File: config.mk
export PLATFORM = asap7
export DESIGN_NAME = pdp8l_bus_frontend
export DESIGN_NICKNAME = d
export VERILOG_FILES = /design/src/rtl/pdp8l_bus_frontend.sv
export SDC_FILE = /design/constraint.sdc
export NUM_CORES = 1
export LEC_CHECK = 0
export ABC_CLOCK_PERIOD_IN_PS = 510
export BUFFER_PORTS_ARGS = -buffer_cell BUFx2_ASAP7_75t_R
export CORE_ASPECT_RATIO = 1.1
export CORE_MARGIN = 1.2
export CORE_UTILIZATION = 25
export CORNER = TC
export DETAILED_ROUTE_END_ITERATION = 10
export PLACE_DENSITY_LB_ADDON = 0.08
export SLEW_MARGIN = 5
export SYNTH_ARGS = -nofsm -noshare
export SYNTH_HDL_FRONTEND = slang
export SYNTH_SLANG_ARGS = --single-unit
File: constraint.sdc
# times in ps, capacitances in fF
create_clock -name CLOCK -period 510 [get_ports CLOCK]
set_input_delay 51 -clock CLOCK [delete_from_list [all_inputs] [get_ports CLOCK]]
set_output_delay 51 -clock CLOCK [all_outputs]
set_load 2 [all_outputs]
File: src/rtl/pdp8l_bus_frontend.sv
// Cleans up the raw PDP-8/L memory-start / IOP lines: synchronise, deglitch, and turn
// accepted edges into single-cycle pulses with the matching MA/MB/AC values captured.
module pdp8l_bus_frontend #(
  parameter int SYNC_STAGES = 2,
  parameter int FILTER      = 5,
  parameter int MEM_TIMEOUT = 200
) (
  input  logic        CLOCK,
  input  logic        RESET,
  input  logic        _mem_start,
  input  logic [11:0] ma_in,
  input  logic [11:0] mb_in,
  input  logic [11:0] ac_in,
  input  logic [2:0]  iop_in,
  input  logic        _mwdone,
  output logic        memstart,
  output logic [11:0] memaddr,
  output logic [11:0] memwdat,
  output logic        iopstart,
  output logic        iopstop,
  output logic [11:0] ioopcode,
  output logic [11:0] cputodev,
  output logic        membusy,
  output logic        memtimeout
);

  localparam int RAW_W = 40;
  localparam int TW    = $clog2(MEM_TIMEOUT + 1);

  localparam logic [1:0] M_IDLE = 2'd0;
  localparam logic [1:0] M_WAIT = 2'd1;
  localparam logic [1:0] M_DONE = 2'd2;

  localparam logic [0:0] I_IDLE   = 1'b0;
  localparam logic [0:0] I_ACTIVE = 1'b1;

  // Inactive levels: memory start idles high, IOPs idle low.
  localparam logic [3:0] CTRL_IDLE = 4'b0001;

  // The synchroniser is deliberately left out of reset so that, by the time RESET is
  // released, it already holds the real line levels and armed cannot be fooled.
  logic [RAW_W-1:0] sync_reg [SYNC_STAGES];
  logic [RAW_W-1:0] synced;

  always_ff @(posedge CLOCK) begin
    sync_reg[0] <= {_mem_start, iop_in, ac_in, mb_in, ma_in};
    for (int i = 1; i < SYNC_STAGES; i++) begin
      sync_reg[i] <= sync_reg[i-1];
    end
  end

  assign synced = sync_reg[SYNC_STAGES-1];

  logic        mem_start_s;
  logic [2:0]  iop_s;
  logic [11:0] ac_s;
  logic [11:0] mb_s;
  logic [11:0] ma_s;
  logic [3:0]  ctrl_s;

  assign mem_start_s = synced[39];
  assign iop_s       = synced[38:36];
  assign ac_s        = synced[35:24];
  assign mb_s        = synced[23:12];
  assign ma_s        = synced[11:0];
  assign ctrl_s      = {iop_s, mem_start_s};

  // Bit 0 is _mem_start, bits 3:1 are IOP1/IOP2/IOP4.
  logic [3:0] rise;
  logic [3:0] fall;
  logic       mem_level;

  genvar gi;
  generate
    for (gi = 0; gi < 4; gi++) begin : g_filter
      logic       level_reg;
      logic [3:0] cnt_reg;
      logic       differ;
      logic       accept;

      assign differ = ctrl_s[gi] != level_reg;
      // Level flips on the FILTER-th consecutive disagreeing sample, and the edge event
      // is reported in that same cycle so downstream pulses add no extra latency.
      assign accept = differ && (cnt_reg == 4'(FILTER - 1));
      assign rise[gi] = accept && ctrl_s[gi];
      assign fall[gi] = accept && !ctrl_s[gi];

      always_ff @(posedge CLOCK) begin
        if (RESET) begin
          level_reg <= CTRL_IDLE[gi];
          cnt_reg   <= '0;
        end else if (!differ) begin
          cnt_reg   <= '0;
        end else if (accept) begin
          level_reg <= ctrl_s[gi];
          cnt_reg   <= '0;
        end else begin
          cnt_reg   <= cnt_reg + 4'd1;
        end
      end

      if (gi == 0) begin : g_mem_level
        assign mem_level = level_reg;
      end
    end
  endgenerate

  // armed only sets once the line has actually been seen high after reset.
  logic armed_reg;

  always_ff @(posedge CLOCK) begin
    if (RESET) begin
      armed_reg <= 1'b0;
    end else if (mem_level && mem_start_s) begin
      armed_reg <= 1'b1;
    end
  end

  logic [1:0]    mstate_reg;
  logic [TW-1:0] tmo_cnt_reg;

  always_ff @(posedge CLOCK) begin
    if (RESET) begin
      mstate_reg  <= M_IDLE;
      tmo_cnt_reg <= '0;
      memstart    <= 1'b0;
      memaddr     <= '0;
      memwdat     <= '0;
      memtimeout  <= 1'b0;
    end else begin
      memstart <= 1'b0;
      case (mstate_reg)
        M_IDLE: begin
          if (fall[0] && armed_reg) begin
            memaddr     <= ma_s;
            memstart    <= 1'b1;
            tmo_cnt_reg <= '0;
            mstate_reg  <= M_WAIT;
          end
        end
        M_WAIT: begin
          memwdat <= mb_s;
          if (!_mwdone) begin
            mstate_reg <= M_DONE;
          end else if (tmo_cnt_reg == TW'(MEM_TIMEOUT - 1)) begin
            memtimeout <= 1'b1;
            mstate_reg <= M_DONE;
          end else begin
            tmo_cnt_reg <= tmo_cnt_reg + 1'b1;
          end
        end
        M_DONE: begin
          if (mem_level) begin
            mstate_reg <= M_IDLE;
          end
        end
        default: mstate_reg <= M_IDLE;
      endcase
    end
  end

  assign membusy = (mstate_reg != M_IDLE);

  logic [2:0] iop_rise;
  logic [2:0] iop_fall;
  logic [2:0] pick;

  assign iop_rise = rise[3:1];
  assign iop_fall = fall[3:1];

  // Simultaneous rises resolve to the lowest-numbered IOP.
  always_comb begin
    pick = 3'b000;
    if (iop_rise[0]) begin
      pick = 3'b001;
    end else if (iop_rise[1]) begin
      pick = 3'b010;
    end else if (iop_rise[2]) begin
      pick = 3'b100;
    end
  end

  logic [0:0] istate_reg;
  logic [2:0] active_reg;

  always_ff @(posedge CLOCK) begin
    if (RESET) begin
      istate_reg <= I_IDLE;
      active_reg <= '0;
      iopstart   <= 1'b0;
      iopstop    <= 1'b0;
      ioopcode   <= '0;
      cputodev   <= '0;
    end else begin
      iopstart <= 1'b0;
      iopstop  <= 1'b0;
      case (istate_reg)
        I_IDLE: begin
          if (|pick) begin
            ioopcode   <= {mb_s[11:3], pick};
            cputodev   <= ac_s;
            iopstart   <= 1'b1;
            active_reg <= pick;
            istate_reg <= I_ACTIVE;
          end
        end
        I_ACTIVE: begin
          if (|(iop_fall & active_reg)) begin
            iopstop    <= 1'b1;
            istate_reg <= I_IDLE;
          end
        end
        default: istate_reg <= I_IDLE;
      endcase
    end
  end

endmodule
File: asap7_excerpts/config.mk
# Excerpt of asap7/config.mk
# A value set with ?= is a default, which the design's own settings replace.
export DONT_USE_CELLS          = *x1p*_ASAP7* *xp*_ASAP7*
export DONT_USE_CELLS          += SDF* ICG*
export PLACE_DENSITY ?= 0.60
export MIN_ROUTING_LAYER       ?= M2
export MIN_CLK_ROUTING_LAYER   ?= M4
export MAX_ROUTING_LAYER       ?= M7
File: asap7_excerpts/tech.lef
# Excerpt of asap7/lef/asap7_tech_1x_201209.lef
LAYER M2
  TYPE ROUTING ;
  DIRECTION HORIZONTAL ;
  WIDTH 0.018 ;
  PITCH 0.045 0.036 ;
END M2
LAYER M3
  TYPE ROUTING ;
  DIRECTION VERTICAL ;
  PITCH 0.036 ;
  WIDTH 0.018 ;
END M3
LAYER M4
  TYPE ROUTING ;
  DIRECTION HORIZONTAL ;
  PITCH 0.048 ;
  WIDTH 0.024 ;
END M4
LAYER M5
  TYPE ROUTING ;
  DIRECTION VERTICAL ;
  PITCH 0.048 ;
  WIDTH 0.024 ;
END M5
LAYER M6
  TYPE ROUTING ;
  DIRECTION HORIZONTAL ;
  PITCH 0.064 ;
  WIDTH 0.032 ;
END M6
LAYER M7
  TYPE ROUTING ;
  DIRECTION VERTICAL ;
  PITCH 0.064 ;
  WIDTH 0.032 ;
  TYPE ROUTING ;
  DIRECTION VERTICAL ;
END M7
# Excerpt of asap7/lef/asap7sc7p5t_28_R_1x_220121a.lef
SITE asap7sc7p5t
  CLASS CORE ;
  SIZE 0.054 BY 0.270 ;
END asap7sc7p5t
File: asap7_excerpts/setRC.tcl
# Excerpt of asap7/setRC.tcl
# kohm/um and fF/um, for estimates until the routed wires are extracted.
set_layer_rc -layer M2 -resistance 4.62311E-02 -capacitance 1.84542E-01
set_layer_rc -layer M3 -resistance 3.63251E-02 -capacitance 1.53955E-01
set_layer_rc -layer M4 -resistance 2.03083E-02 -capacitance 1.89434E-01
set_layer_rc -layer M5 -resistance 1.93005E-02 -capacitance 1.71593E-01
set_layer_rc -layer M6 -resistance 1.18619E-02 -capacitance 1.76146E-01
set_layer_rc -layer M7 -resistance 1.25311E-02 -capacitance 1.47030E-01
set_wire_rc -signal -resistance 3.23151E-02 -capacitance 1.73323E-01
set_wire_rc -clock -resistance 5.13971E-02 -capacitance 1.44549E-01
File: asap7_excerpts/cells.lib
/* An excerpt, not the whole library; the values are those that the flow read. Cells: for some kinds
   of gate, the type with the most total area after synthesis of run 1. Some cells of the worst
   setup path after layout of run 1 are included. Delay tables are given for some arcs of that path,
   cut to the rows and columns near its slews and loads. Units and nominal conditions, the same in
   each file, are given once. Other cells, attributes and tables are omitted. */
/* asap7/lib/NLDM/asap7sc7p5t_AO_RVT_TT_nldm_211120.lib.gz */
library (asap7sc7p5t_AO_RVT_TT_nldm_211120) {
  delay_model : table_lookup;
  capacitive_load_unit (1,ff);
  leakage_power_unit : "1pW";
  time_unit : "1ps";
  voltage_unit : "1V";
  nom_temperature : 25;
  nom_voltage : 0.7;
  operating_conditions (PVT_0P7V_25C) {
    process : 1;
    temperature : 25;
    voltage : 0.7;
  }
  lu_table_template (delay_template_7x7_x1) {
    variable_1 : input_net_transition;
    variable_2 : total_output_net_capacitance;
  }
  cell (AO21x1_ASAP7_75t_R) {
    area : 0.08748;
    leakage_power () {
      value : 121.333;
    }
    pin (Y) {
      direction : output;
      function : "(A1 * A2) + (B)";
      timing () {
        related_pin : "A2";
        timing_sense : positive_unate;
        timing_type : combinational;
        cell_rise (delay_template_7x7_x1) {
          index_1 ("10, 20, 40");
          index_2 ("11.52, 23.04");
          values ( \
            "61.905, 107.305", \
            "64.8235, 110.225", \
            "69.168, 114.581" \
          );
        }
      }
    }
    pin (A1) {
      direction : input;
      capacitance : 0.556025;
    }
    pin (A2) {
      direction : input;
      capacitance : 0.57002;
    }
    pin (B) {
      direction : input;
      capacitance : 0.570737;
    }
  }
}
/* asap7/lib/NLDM/asap7sc7p5t_INVBUF_RVT_TT_nldm_220122.lib.gz */
library (asap7sc7p5t_INVBUF_RVT_TT_nldm_211120) {
  cell (INVx1_ASAP7_75t_R) {
    area : 0.04374;
    leakage_power () {
      value : 51.1588;
    }
    pin (Y) {
      direction : output;
      function : "!A";
    }
    pin (A) {
      direction : input;
      capacitance : 0.619928;
    }
  }
}
/* asap7/lib/NLDM/asap7sc7p5t_OA_RVT_TT_nldm_211120.lib.gz */
library (asap7sc7p5t_OA_RVT_TT_nldm_211120) {
  cell (OA211x2_ASAP7_75t_R) {
    area : 0.11664;
    leakage_power () {
      value : 158.446;
    }
    pin (Y) {
      direction : output;
      function : "(A1 * B * C) + (A2 * B * C)";
    }
    pin (A1) {
      direction : input;
      capacitance : 0.488092;
    }
    pin (A2) {
      direction : input;
      capacitance : 0.516908;
    }
    pin (B) {
      direction : input;
      capacitance : 0.393812;
    }
    pin (C) {
      direction : input;
      capacitance : 0.404454;
    }
  }
}
/* asap7/lib/NLDM/asap7sc7p5t_SEQ_RVT_TT_nldm_220123.lib */
library (asap7sc7p5t_SEQ_RVT_TT_nldm_220123) {
  lu_table_template (delay_template_7x7) {
    variable_1 : input_net_transition;
    variable_2 : total_output_net_capacitance;
  }
  cell (DFFHQNx1_ASAP7_75t_R) {
    area : 0.2916;
    leakage_power () {
      value : 229.737;
    }
    pin (QN) {
      direction : output;
      function : "IQN";
      timing () {
        related_pin : "CLK";
        timing_sense : non_unate;
        timing_type : rising_edge;
        cell_rise (delay_template_7x7) {
          index_1 ("10, 20, 40");
          index_2 ("2.88, 5.76, 11.52");
          values ( \
            "61.4278, 74.7336, 98.3684", \
            "64.6866, 77.9935, 101.628", \
            "70.0953, 83.3979, 107.046" \
          );
        }
      }
    }
    pin (CLK) {
      direction : input;
      capacitance : 0.474736;
    }
    pin (D) {
      direction : input;
      capacitance : 0.558822;
    }
    ff (IQN,IQNN) {
      clocked_on : "CLK";
      next_state : "!D";
    }
  }
}
/* asap7/lib/NLDM/asap7sc7p5t_SIMPLE_RVT_TT_nldm_211120.lib.gz */
library (asap7sc7p5t_SIMPLE_RVT_TT_nldm_211120) {
  lu_table_template (delay_template_7x7_x1) {
    variable_1 : input_net_transition;
    variable_2 : total_output_net_capacitance;
  }
  cell (AND2x2_ASAP7_75t_R) {
    area : 0.08748;
    pin (Y) {
      direction : output;
      function : "(A * B)";
      timing () {
        related_pin : "A";
        timing_sense : positive_unate;
        timing_type : combinational;
        cell_rise (delay_template_7x7_x1) {
          index_1 ("80, 160");
          index_2 ("1.44, 2.88");
          values ( \
            "32.5151, 36.3332", \
            "39.8193, 43.8073" \
          );
        }
      }
    }
    pin (A) {
      direction : input;
      capacitance : 0.483326;
    }
    pin (B) {
      direction : input;
      capacitance : 0.526322;
    }
  }
  cell (NAND2x1_ASAP7_75t_R) {
    area : 0.08748;
    leakage_power () {
      value : 91.2355;
    }
    pin (Y) {
      direction : output;
      function : "(!A) + (!B)";
    }
    pin (A) {
      direction : input;
      capacitance : 0.990183;
    }
    pin (B) {
      direction : input;
      capacitance : 0.990331;
    }
  }
  cell (OR2x2_ASAP7_75t_R) {
    area : 0.08748;
    pin (Y) {
      direction : output;
      function : "(A) + (B)";
      timing () {
        related_pin : "A";
        timing_sense : positive_unate;
        timing_type : combinational;
        cell_rise (delay_template_7x7_x1) {
          index_1 ("160, 320");
          index_2 ("1.44, 2.88, 5.76");
          values ( \
            "49.3226, 53.1537, 59.5114", \
            "64.564, 68.8534, 75.5982" \
          );
        }
      }
    }
    pin (A) {
      direction : input;
      capacitance : 0.506717;
    }
    pin (B) {
      direction : input;
      capacitance : 0.520764;
    }
  }
}
Word-level counts from Yosys, hierarchy flattened. Memory sizes are Yosys's and may differ from the RTL's. Cells that the tools add are included.

Register bits after elaboration: 87. Latch bits: 0. Memory bits (writable): 80. Memory bits (read-only): 0. Bits of input ports: 43. Output and inout bits: 53. Word-level logic and storage cells: 105. Memories: 1.

Add/subtract/negate cells: 5. Multipliers: 0. Div/mod/pow operators: 0. Order comparisons: 0. Equal/unequal tests: 16. Shifts and indexed selects: 0. Multiplexer cells: 17. Bitwise gates (word level): 7. Reduce and logical (&&, ||, !) cells: 38.

Memory list: sync_reg (words 2, bits a word 40, read ports 2, clocked after Yosys merged registers in 0, wr ports 2, RTL line 42) `logic [RAW_W-1:0] sync_reg [SYNC_STAGES];`.

Operators with widths (number): 2-to-1 mux 8 bit (3); OR reduction 3 bit (6); adder 4 x 1 -> 4 bit (second input constant) (4); == test 4 x 3 -> 1 bit (second input constant) (4); case mux 8 bit (2 select lines) (1); logical AND 1 bit (13); AND reduction 2 bit (6); 2-to-1 mux 3 bit (3); adder 8 x 1 -> 8 bit (second input constant) (1); == test 8 bit (second input constant) (1); 2-to-1 mux 2 bit (4); != test 2 bit (second input constant) (4); NOT 1 bit (6); case mux 2 bit (3 select lines) (1); AND reduction 3 bit (2); OR reduction 2 bit (3); logical NOT 1 bit (4); 2-to-1 mux 1 bit (4); != test 1 bit (4); AND reduction 4 bit (1); nonzero test 2 bit (2); AND 3 bit (1); != test 3 bit (second input constant) (1); == test 2 x 1 -> 1 bit (second input constant) (1); 3 further kinds (3).

Depth between registers and ports, before layout. Gate-level depths: netlist of run 1.

Depth in word-level cells: 9. Gate-level depth with buffers: 6. Mapped depth without buffers: 5.

Worst setup path after synthesis of run 1. No wires, ideal clock.

Kind: reg2reg. From: register g_filter[3].cnt_reg[0]. To: register ioopcode[10]. Setup time: 20.1 ps. Data arrival time: 243.7 ps. Data required time: 489.9 ps. Setup slack: 246.2 ps. Cell stages (with the launch flop): 7. Path buffers: 1. Period minus slack after synthesis: 263.8 ps. Path through: DFFHQNx1 NAND2x1 OR5x1 AO31x2 BUFx4f NAND2x1 OA211x2.

Cells in the longest elaborated chain, start to end: 8.

RTL lines: from (decl) (RTL line 77) `logic [3:0] cnt_reg;`; from (signal assigned) (RTL line 98) `cnt_reg <= cnt_reg + 4'd1;`; == test 4 x 3 -> 1 bit (RTL line 84) `assign accept = differ && (cnt_reg == 4'(FILTER - 1));`; logical AND 1 bit (RTL line 84); logical AND 1 bit (RTL line 85) `assign rise[gi] = accept && ctrl_s[gi];`; 2-to-1 mux 3 bit (RTL line 178) `end else if (iop_rise[2]) begin`; 2-to-1 mux 3 bit (RTL line 176) `end else if (iop_rise[1]) begin`; 2-to-1 mux 3 bit (RTL line 174) `if (iop_rise[0]) begin`; OR reduction 3 bit (RTL line 199) `if (|pick) begin`; AND reduction 2 bit (no line); to (signal assigned) (RTL line 200) `ioopcode <= {mb_s[11:3], pick};`; to (decl) (RTL line 21) `output logic [11:0] ioopcode,`.

No other way between the ends. A chain may end at the register's enable or synchronous reset.

Final worst setup path of run 1.
From: register mstate_reg[1]. To: register tmo_cnt_reg[5].

Cells in the longest elaborated chain, start to end: 3. Elaborated cells on any way between the ends: 8. Those cells by class: eq/ne (4); mux (1); reduce/logical (3).

RTL lines: from (decl) (RTL line 119) `logic [1:0] mstate_reg;`; from (signal assigned) (RTL line 124) `mstate_reg <= M_IDLE;`; from (signal assigned) (RTL line 138) `mstate_reg <= M_WAIT;`; from (signal assigned) (RTL line 144) `mstate_reg <= M_DONE;`; == test 2 x 1 -> 1 bit or logical NOT 2 bit (tied branches) (RTL line 132) `case (mstate_reg)`; != test 2 bit (no line) or nonzero test 2 bit (tied branches); AND reduction 4 bit (no line); to (signal assigned) (RTL line 149) `tmo_cnt_reg <= tmo_cnt_reg + 1'b1;`; to (decl) (RTL line 120) `logic [TW-1:0] tmo_cnt_reg;`.

Several ways; a longest one is shown, not always the timed one.

Use of the excerpt's cells after synthesis of run 1.
Instances and area: DFFHQNx1 (number 164, area of all instances 47.822 µm²); INVx1 (number 140, area of all instances 6.124 µm²); OA211x2 (number 36, area of all instances 4.199 µm²); NAND2x1 (number 37, area of all instances 3.237 µm²); AO21x1 (number 19, area of all instances 1.662 µm²); AND2x2 (number 14, area of all instances 1.225 µm²); OR2x2 (number 7, area of all instances 0.612 µm²); types not in the excerpt (26) (number 117, area of all instances 12.903 µm²); total (number 534, area of all instances 77.784 µm²).

Cell delays on the worst setup path of the routed design of run 1. Extracted parasitics: loads include the wires, and delays are computed at the effective capacitance, not at the whole load.

Kind: reg2reg. Launch clock arrival: 84.2 ps.

Arcs: DFFHQNx1 (pins CLK -> QN, edges rise -> rise, wire delay to the input 0.0 ps, input transition 17.0 ps, load 10.36 fF, cell delay 95.0 ps); AND2x2 (pins A -> Y, edges rise -> rise, wire delay to the input 0.4 ps, input transition 104.4 ps, load 1.42 fF, cell delay 34.6 ps); AND5x1 (pins C -> Y, edges rise -> rise, wire delay to the input 0.1 ps, input transition 13.7 ps, load 2.33 fF, cell delay 46.8 ps); AO21x1 (pins A2 -> Y, edges rise -> rise, wire delay to the input 0.1 ps, input transition 30.1 ps, load 20.92 fF, cell delay 100.3 ps); OR2x2 (pins A -> Y, edges rise -> rise, wire delay to the input 1.3 ps, input transition 199.6 ps, load 2.57 fF, cell delay 56.1 ps); AOI22x1 (pins A1 -> Y, edges rise -> fall, wire delay to the input 0.3 ps, input transition 20.7 ps, load 0.74 fF, cell delay 11.0 ps).

Data arrival time: 430.4 ps. Data required time: 585.4 ps. Setup slack: 155.1 ps.

==> flow_metrics.env, run 1 <==
export IMPL_hold_worst_slack_ps=2.07
export IMPL_grtUsagem4=0.0236
export IMPL_critPathSlowestCell="AO21x1"
export IMPL_hold_viol_final=0
export IMPL_grt_busiest_layer="M2"
export IMPL_ys_seq_area_frac=0.615
export IMPL_required_ps=585
export IMPL_cts_max_path_buffers=2
export IMPL_num_vias=4869
export IMPL_synth_fp_nets=577
export IMPL_num_nets_final=796
export IMPL_powerDensity_nw_per_um2=7990
export IMPL_layout_drive_gt1_share=0.423
export IMPL_die_area_um2=402
export IMPL_clkTransAtPathRegs_ps=18
export IMPL_largest_reg_flops=80
export IMPL_fill_cells=1427
export IMPL_drt_wl_total_mm=1.42
export IMPL_ant_nets=0
export IMPL_m3_usage=0.0828
export IMPL_period_share=0.696
export IMPL_dpl_hpwl_um=961
export IMPL_cap_violations=0
export IMPL_gp_congestion=0.497
export IMPL_antenna_cells=0
export IMPL_vdd_drop_max_mv=2.28
export IMPL_slowest_delay_ps=100
export IMPL_worstSetupPathDepth=5
export IMPL_startpoint="mstate_reg[1]"
export IMPL_syn_cell_area_um2=77.8
export IMPL_reg2reg_to="tmo_cnt_reg[5]"
export IMPL_routedWlPerCell_um=1.58
export IMPL_io_pins=96
export IMPL_worstMarginPinSlew_ps=202
export IMPL_std_cell_rows=67
export IMPL_grt_overflow=0
export IMPL_worst_setup_path_end_kind="flip-flop"
export IMPL_r2r_slack_ps=155
export IMPL_worstSetupEndpoint="tmo_cnt_reg[5]"
export IMPL_ys_types=33
export IMPL_grt_first_pass_wirelength_mm=2.30
export IMPL_cts_tree="built"
export IMPL_drtIter0Drc=93
export IMPL_first_pass_iters=4
export IMPL_async_flop_share=0
export IMPL_core_um2=303
export IMPL_max_freq_ghz=2.82
export IMPL_syn_to_final_growth_pct=32.8
export IMPL_ys_flop_type="DFFHQNx1"
export IMPL_regToRegStartpoint="mstate_reg[1]"
export IMPL_drc_errors=0
export IMPL_worstSetupPathType="reg -> reg"
export IMPL_yosys_warnings=1
export IMPL_numCtsBuffers=17
export IMPL_critical_path_buf_inv_count=0
export IMPL_grt_use_m2=0.0995
export IMPL_grt_start_max_net_pins=45
export IMPL_netlist_instances=534
export IMPL_path_cells="AND2x2, AND5x1, AO21x1, OR2x2, AOI22x1"
export IMPL_fin_crit_ps=355
export IMPL_start_util=0.257
export IMPL_via_per_inst=5.41
export IMPL_die_w_um=19.2
export IMPL_grtUsageTotal=0.0456
export IMPL_reg2reg_depth=5
export IMPL_drv_slew=0
export IMPL_port_buffer_count=95
export IMPL_grt_pass1_vias=4876
export IMPL_clk_latency_ps=86
export IMPL_die_h_um=20.9
export IMPL_fin_setup_tns_ps=0
export IMPL_h_tree_depth=4
export IMPL_path_max_fanout=16
export IMPL_status="completed"
export IMPL_p_leak_nw=94.5
export IMPL_synth_ff_latch_count=164
export IMPL_clkSinkCount=164
export IMPL_slew_limit_headroom=0.370
export IMPL_syn_avg_cell_area_um2=0.146
export IMPL_min_path_type="in -> reg"
export IMPL_arrival_ps=430
export IMPL_critical_path_top_delay_family="simple AND/OR/NAND/NOR gates"
export IMPL_cp_start_kind="flip-flop"
export IMPL_skew_ps=5.65
export IMPL_rsz0062_at_grt="no"
export IMPL_setup_viol=0
export IMPL_cts_root_buf="BUFx4"
-- through the flow --
| step | instances | cell area [um^2] | power (W) | setup slack (ps) | util |
|---|---|---|---|---|---|
| 2_1_floorplan | 534 | 77.8 | 0.000415 | 246 | - |
| 3_5_place_dp | 748 | 87.3 | 0.000423 | 154 | 0.288 |
| 3_3_place_gp | 748 | 87.3 | 0.000423 | 151 | 0.288 |
| 4_1_cts | 900 | 103 | 0.000834 | 149 | 0.341 |
| 5_1_grt | 900 | 103 | 0.000847 | 137 | 0.341 |
| 6_report | 900 | 103 | 0.000825 | 155 | 0.341 |
-- layout by cell type, fill, tap and decap left out, types with 3 or more instances in the layout --
master / n
AND2x2: 14
AND3x1: 18
AND4x1: 3
AO21x1: 19
AOI21x1: 3
BUFx10: 17
BUFx2: 215
BUFx24: 4
DFFHQNx1: 164
INVx1: 140
INVx3: 3
NAND2x1: 37
NOR2x1: 8
OA211x2: 36
OA21x2: 5
OAI21x1: 7
OAI22x1: 12
OR2x2: 7
OR3x1: 14
OR4x1: 6
OR5x1: 4
XOR2x2: 8
-- what timing repair did --
item | 4_1_cts | 5_1_grt
hold endpoints to repair | 40 | 0
gates resized for setup | 0 | 0
hold buffers | 120 | 0
setup buffers | 0 | 0
-- final cells by class --
class | instances | area (um^2) | share of cell area
sequential | 164 | 47.8 | 0.463
clock buffer | 22 | 5.32 | 0.0515
multi-input combinational | 214 | 22.5 | 0.217
timing repair buffer | 216 | 15.8 | 0.153
tap | 134 | 3.91 | 0.0378
clock inverter | 10 | 1.92 | 0.0186
inverter | 140 | 6.12 | 0.0593
-- worst reg2reg max path: stages (launching register included) --
cell and delay [ps]:
DFFHQNx1 95, AND2x2 35, AND5x1 47, AO21x1 100, OR2x2 57, AOI22x1 11
-- cell usage after synthesis (2+ instances only) --
cell type	number	share of area
DFFHQNx1	164	0.61
OR5x1	4	0.0060
AND4x1	3	0.0039
AO21x1	19	0.021
OAI21x1	7	0.010
AND3x1	18	0.020
AOI21x1	3	0.0045
AND5x1	2	0.0030
BUFx3	3	0.0034
NAND2x1	37	0.042
OA21x2	5	0.0066
OAI22x1	12	0.022
XOR2x2	8	0.016
AOI22x1	2	0.0037
NOR2x1	8	0.0090
INVx1	140	0.079
OR2x2	7	0.0079
OA211x2	36	0.054
OR4x1	6	0.0079
OR3x1	14	0.016
AND2x2	14	0.016
BUFx4f	2	0.0030
BUFx2	10	0.0094
-- cells by family (layout without fill, tap and decap cells) --
kind of cell	count (synthesis)	in the layout	synth area share
simple gates	117	117	0.139
buf+inv	156	388	0.0963
compound gates	88	88	0.132
xor+xnor	9	9	0.0186
flops	164	164	0.615
-- how the worst min path moves through the flow --
stage / startpoint / to / slack, ps / depth (start not counted)
floorplan: ma_in[0] / sync_reg[0][0] / 40 / 0
global placement: sync_reg[0][6] / sync_reg[0][46] / 43 / 1
detailed placement: sync_reg[0][5] / sync_reg[0][45] / 43 / 1
CTS: RESET / mstate_reg[0] / 2 / 2
global route: RESET / mstate_reg[0] / 0.2 / 2
finish: RESET / memtimeout / 2 / 2
-- layer usage --
metal	vias up	wire, um
M7	-	0
M6	0	0
M5	0	63
M3	182	629
M4	70	105
M1	2111	-
M2	2506	622
-- where the power goes --
group	internal, W	switching, W	leakage (nW)
combinational	0.0000222	0.0000141	48.2
sequential	0.000384	0.00000547	36.8
clock	0.000236	0.000164	9.56
(Power assumes the default switching activity.)
==> run 2: changes to the inputs <==
- ABC_CLOCK_PERIOD_IN_PS: 510 -> 290
- clock period: 510 -> 290 ps (I/O delays scaled with it)
==> run 2 against run 1 <==
First-iteration DRC count rose by 16%. Final cell count up 6.7%. Clock-buffer cell count grew 2. Sequential share of layout area down 1.7 points. Clock skew is 0.74 ps higher. Global-route usage rose by 0.16 points. Largest cell class unchanged.
==> flow_metrics.env, run 2 (synthesized netlist as in run 1, its figures left out) <==
export IMPL_min_path_type="in -> reg"
export IMPL_grt_start_max_net_pins=49
export IMPL_numCtsBuffers=17
export IMPL_required_ps=361
export IMPL_cts_root_buf="BUFx4"
export IMPL_skew_ps=6.39
export IMPL_max_freq_ghz=3.77
export IMPL_whs_path_depth=4
export IMPL_rsz0062_at_grt="no"
export IMPL_largest_reg_flops=80
export IMPL_clkSinkCount=164
export IMPL_die_h_um=20.9
export IMPL_slew_limit_headroom=0.756
export IMPL_r2r_slack_ps=25
export IMPL_worstSetupPathType="reg -> reg"
export IMPL_routedWlPerCell_um=1.53
export IMPL_num_nets_final=856
export IMPL_wl_m2_um=625
export IMPL_critPathSlowestCell="DFFHQNx1"
export IMPL_gp_congestion=0.513
export IMPL_grt_pass1_vias=5184
export IMPL_reg2reg_depth=6
export IMPL_cap_violations=0
export IMPL_antenna_cells=0
export IMPL_path_cells="INVx1, OR5x1, AO31x2, BUFx3, NAND2x1, OA211x2"
export IMPL_layout_common_cells="260 x BUFx2, 164 x DFFHQNx1, 140 x INVx1"
export IMPL_std_cell_rows=67
export IMPL_dr_wl_m3_um=681
export IMPL_port_buffer_count=95
export IMPL_num_vias=5045
export IMPL_setup_viol=0
export IMPL_cts_max_path_buffers=2
export IMPL_place_inst=764
export IMPL_status="completed"
export IMPL_syn_to_final_growth_pct=37.8
export IMPL_vdd_drop_max_mv=4.18
export IMPL_powerDensity_nw_per_um2=13300
export IMPL_die_w_um=19.2
export IMPL_grt_overflow=0
export IMPL_drtIter0Drc=108
export IMPL_cts_tree="built"
export IMPL_fin_crit_ps=265
export IMPL_drv_slew=0
export IMPL_fin_setup_tns_ps=0
export IMPL_ant_nets=0
export IMPL_regToRegStartpoint="g_filter[2].level_reg"
export IMPL_io_pins=96
export IMPL_fin_ws_ps=24.5
export IMPL_layout_drive_gt1_share=0.465
export IMPL_fill_cells=1435
export IMPL_hold_start="RESET"
export IMPL_slowest_delay_ps=67
export IMPL_totalPowerFinal_w=0.00142
export IMPL_hold_viol_final=0
export IMPL_dpl_hpwl_um=982
export IMPL_post_place_ws_ps=25.1
export IMPL_grtUsageTotal=0.0472
export IMPL_grt_first_pass_wirelength_mm=2.40
export IMPL_first_pass_iters=4
export IMPL_cp_start_kind="flip-flop"
export IMPL_arrival_ps=336
export IMPL_drc_errors=0
export IMPL_postLayoutCoreUtil=0.354
export IMPL_drt_wl_total_mm=1.47
export IMPL_final_common_cell="BUFx2"
export IMPL_post_cts_setup_buffers=0
export IMPL_min_to="mstate_reg[0]"
export IMPL_period_share=0.915
export IMPL_cts_hold_buf=160
export IMPL_via_per_inst=5.26
export IMPL_reg2reg_to="ioopcode[3]"
export IMPL_clkTransAtPathRegs_ps=18
export IMPL_die_area_um2=402
export IMPL_h_tree_depth=4
export IMPL_path_max_fanout=15
export IMPL_m4_length_um=100
export IMPL_worstMarginPinSlew_ps=78.2
export IMPL_fin_cells=960
export IMPL_p_leak_nw=100
export IMPL_start_util=0.257
export IMPL_clk_latency_ps=87
export IMPL_cts_resized=0
export IMPL_core_um2=303
export IMPL_worst_setup_path_end_kind="flip-flop"
## run 2: changes by cell type in the layout (fill, tap and decap cells not counted)
cell,change
INVx3,-2
INVx6,+1
INVx8,-1
BUFx24,-2
BUFx6f,+2
BUFx2,+45
BUFx10,+3
BUFx3,+14
CKINVDCx6p67,-1
CKINVDCx5p33,-1
INVx5,+2
## run 2: through the flow
| step | cell area (um^2) | hold WS, ps |
|---|---|---|
| 2_1_floorplan | 77.8 | 18.4 |
| 3_3_place_gp | 88.9 | 34.6 |
| 3_5_place_dp | 88.9 | 34.7 |
| 4_1_cts | 107 | -23.9 |
| 5_1_grt | 107 | 0.879 |
| 6_report | 107 | 2.59 |
## run 2: power breakdown
part           switching (W)  internal [W]  total (W)
logic              0.0000284     0.0000480  0.0000765
registers         0.00000884      0.000675   0.000684
clock network       0.000275      0.000388   0.000664
total               0.000313       0.00111    0.00142
## run 2: worst max path at each step
stage | start | to | cells after the start
2_1_floorplan | g_filter[3].cnt_reg[0] | ioopcode[10] | 6
5_1_grt | g_filter[0].cnt_reg[0] | memaddr[2] | 5
6_report | g_filter[2].level_reg | ioopcode[3] | 6
3_3_place_gp | tmo_cnt_reg[2] | tmo_cnt_reg[0] | 5
4_1_cts | g_filter[0].cnt_reg[0] | memaddr[8] | 5
3_5_place_dp | tmo_cnt_reg[2] | tmo_cnt_reg[0] | 5
## run 2: routing by layer
layer	vias up	global-route usage	part of all wire
M2	2595	0.0976	0.42
M4	63	0.0240	0.068
M7	-	0	0
M5	0	0.0172	0.044
M3	156	0.0925	0.46
M6	0	0	0
M1	2231	-	-
## run 2: cell type report
cell class                 count  area, um^2  share of cell area
sequential                   164        47.8               0.446
multi-input combinational    214        22.5               0.210
timing repair buffer         276        20.5               0.191
inverter                     140        6.12              0.0571
clock buffer                  24        5.13              0.0479
tap                          134        3.91              0.0364
clock inverter                 8        1.28              0.0120
## run 2: worst max-delay path, delay by kind of cell (launching register included)
kind | cells | cell delay (ps)
compound gates | 2 | 56
buf+inv | 2 | 54
flops | 1 | 67
simple gates | 2 | 70
==> run 3: changes to the inputs <==
- ABC_CLOCK_PERIOD_IN_PS: 290 -> 240
- clock period: 290 -> 240 ps (I/O delays scaled with it)
==> run 3 against run 2 <==
The flow now finishes with violations (setup timing). Non-clock buffer count grew 40. Clock-buffer cell count shrank 2. Clock power grew 20%. Setup slack lost 31 ps. Clock skew shrank 0.56 ps. Sequential share of layout area shrank 1.7 points. First-iteration DRC count grew 2.8%. Die area is the same. Critical path depth is the same. Largest power group unchanged.
==> flow_metrics.env, run 3 (synthesized netlist as in run 1, its figures left out) <==
export IMPL_critical_path_top_delay_family="simple AND/OR/NAND/NOR gates"
export IMPL_violations="setup timing"
export IMPL_required_ps=311
export IMPL_slew_limit_headroom=0.809
export IMPL_min_path_type="in -> reg"
export IMPL_cap_violations=0
export IMPL_antenna_cells=0
export IMPL_hold_viol_final=0
export IMPL_critPathSlowestCell="OR5x1"
export IMPL_core_um2=303
export IMPL_arrival_ps=318
export IMPL_final_common_cell="BUFx2"
export IMPL_grt_busiest_layer="M2"
export IMPL_syn_to_final_growth_pct=43.2
export IMPL_fin_setup_tns_ps=-95.6
export IMPL_cp_start_kind="flip-flop"
export IMPL_rsz0062_at_grt="yes"
export IMPL_num_vias=5264
export IMPL_post_place_ws_ps=-7.69
export IMPL_first_pass_iters=4
export IMPL_worstSetupPathType="reg -> reg"
export IMPL_drc_errors=0
export IMPL_drt_wl_total_mm=1.51
export IMPL_critical_path_buf_inv_count=2
export IMPL_p_leak_nw=109
export IMPL_layout_drive_gt1_share=0.494
export IMPL_port_buffer_count=95
export IMPL_num_nets_final=897
export IMPL_clkTransAtPathRegs_ps=18
export IMPL_status="complete, but fails checks"
export IMPL_worstMarginPinSlew_ps=61.2
export IMPL_cts_tree="built"
export IMPL_postLayoutCoreUtil=0.368
export IMPL_fin_ws_ps=-6.83
export IMPL_gp_congestion=0.527
export IMPL_layout_common_cells="263 x BUFx2, 164 x DFFHQNx1, 139 x INVx1"
export IMPL_die_w_um=19.2
export IMPL_start_util=0.257
export IMPL_clk_latency_ps=85
export IMPL_vdd_drop_max_mv=5.03
export IMPL_totalPowerFinal_w=0.00172
export IMPL_grt_first_pass_wirelength_mm=2.41
export IMPL_worst_setup_path_end_kind="flip-flop"
export IMPL_std_cell_rows=67
export IMPL_setup_viol=23
export IMPL_fin_crit_ps=247
export IMPL_drv_slew=0
export IMPL_grtUsagem4=0.0248
export IMPL_skew_ps=5.83
export IMPL_drtIter0Drc=111
export IMPL_fin_cells=1000
export IMPL_grt_use_m2=0.102
export IMPL_grt_pass1_vias=5218
export IMPL_max_freq_ghz=4.05
export IMPL_clkSinkCount=164
export IMPL_grt_overflow=0
export IMPL_die_area_um2=402
export IMPL_path_max_fanout=15
export IMPL_m3_usage=0.0886
export IMPL_grtUsageTotal=0.0475
export IMPL_cts_max_path_buffers=2
export IMPL_routedWlPerCell_um=1.51
export IMPL_powerDensity_nw_per_um2=15500
export IMPL_largest_reg_flops=80
export IMPL_grt_start_max_net_pins=27
export IMPL_path_cells="INVx1, OR5x1, AO31x2, BUFx6f, NAND2x1, OA211x2"
export IMPL_die_h_um=20.9
export IMPL_ant_nets=0
export IMPL_place_inst=793
export IMPL_via_per_inst=5.26
export IMPL_numCtsBuffers=17
export IMPL_h_tree_depth=4
export IMPL_slowest_delay_ps=60
export IMPL_io_pins=96
export IMPL_dpl_hpwl_mm=1.02
export IMPL_period_share=1.03
export IMPL_cts_root_buf="BUFx4"
run 3: changes by cell type in the layout (fill, tap and decap cells not counted), moves of 2 or more:
cell,before,now
BUFx6f,2,6
INVx5,3,5
AND2x4,0,2
BUFx10,20,17
BUFx2,260,263
BUFx3,15,47
AND2x2,14,12
run 3: final timing paths:
path	from	to	slack (ps)	depth (start not counted)
setup reg to reg	g_filter[1].level_reg	cputodev[6]	-7	6
hold reg to reg	sync_reg[0][24]	sync_reg[0][64]	38	1
hold / removal	mb_in[7]	sync_reg[0][19]	6	5
setup / recovery	g_filter[1].level_reg	cputodev[6]	-7	6
run 3: report_power, final:
group | internal, W | switching (W)
logic | 0.0000633 | 0.0000374
registers | 0.000816 | 0.00000901
clock network | 0.000461 | 0.000334
run 3: worst min-delay path: stages:
cell and delay (ps):
BUFx2 15, BUFx2 17, BUFx2 17, BUFx2 17, BUFx2 17
run 3: per-stage QoR:
step                cell area, um^2  hold WS, ps
detailed placement             91.7         29.7
floorplan                      78.0         13.4
global route                    111        0.201
finish                          111         5.76
CTS                             110         1.65
global placement               91.7         29.6
run 3: repair_timing:
action / in CTS / in global routing
pin swaps: 5 / 9
endpoints found under the hold margin: 59 / 3
hold buffers: 164 / 3
cloned: 0 / 2
resized for setup: 1 / 8
setup buffers: 2 / 5
setup endpoints to repair: 37 / 40
run 3: routing by layer:
layer	part of all wire	routed length [um]
M5	0.047	71
M4	0.081	122
M3	0.45	672
M2	0.43	641
M7	0	0
M6	0	0
run 3: area by class of cell:
cell class                 instances  area (um^2)
inverter                         140         6.14
timing repair buffer             316         24.3
multi-input combinational        215         23.0
sequential                       164         47.8
clock buffer                      22         4.96
clock inverter                     9         1.17
tap                              134         3.91
fill                            1442          191
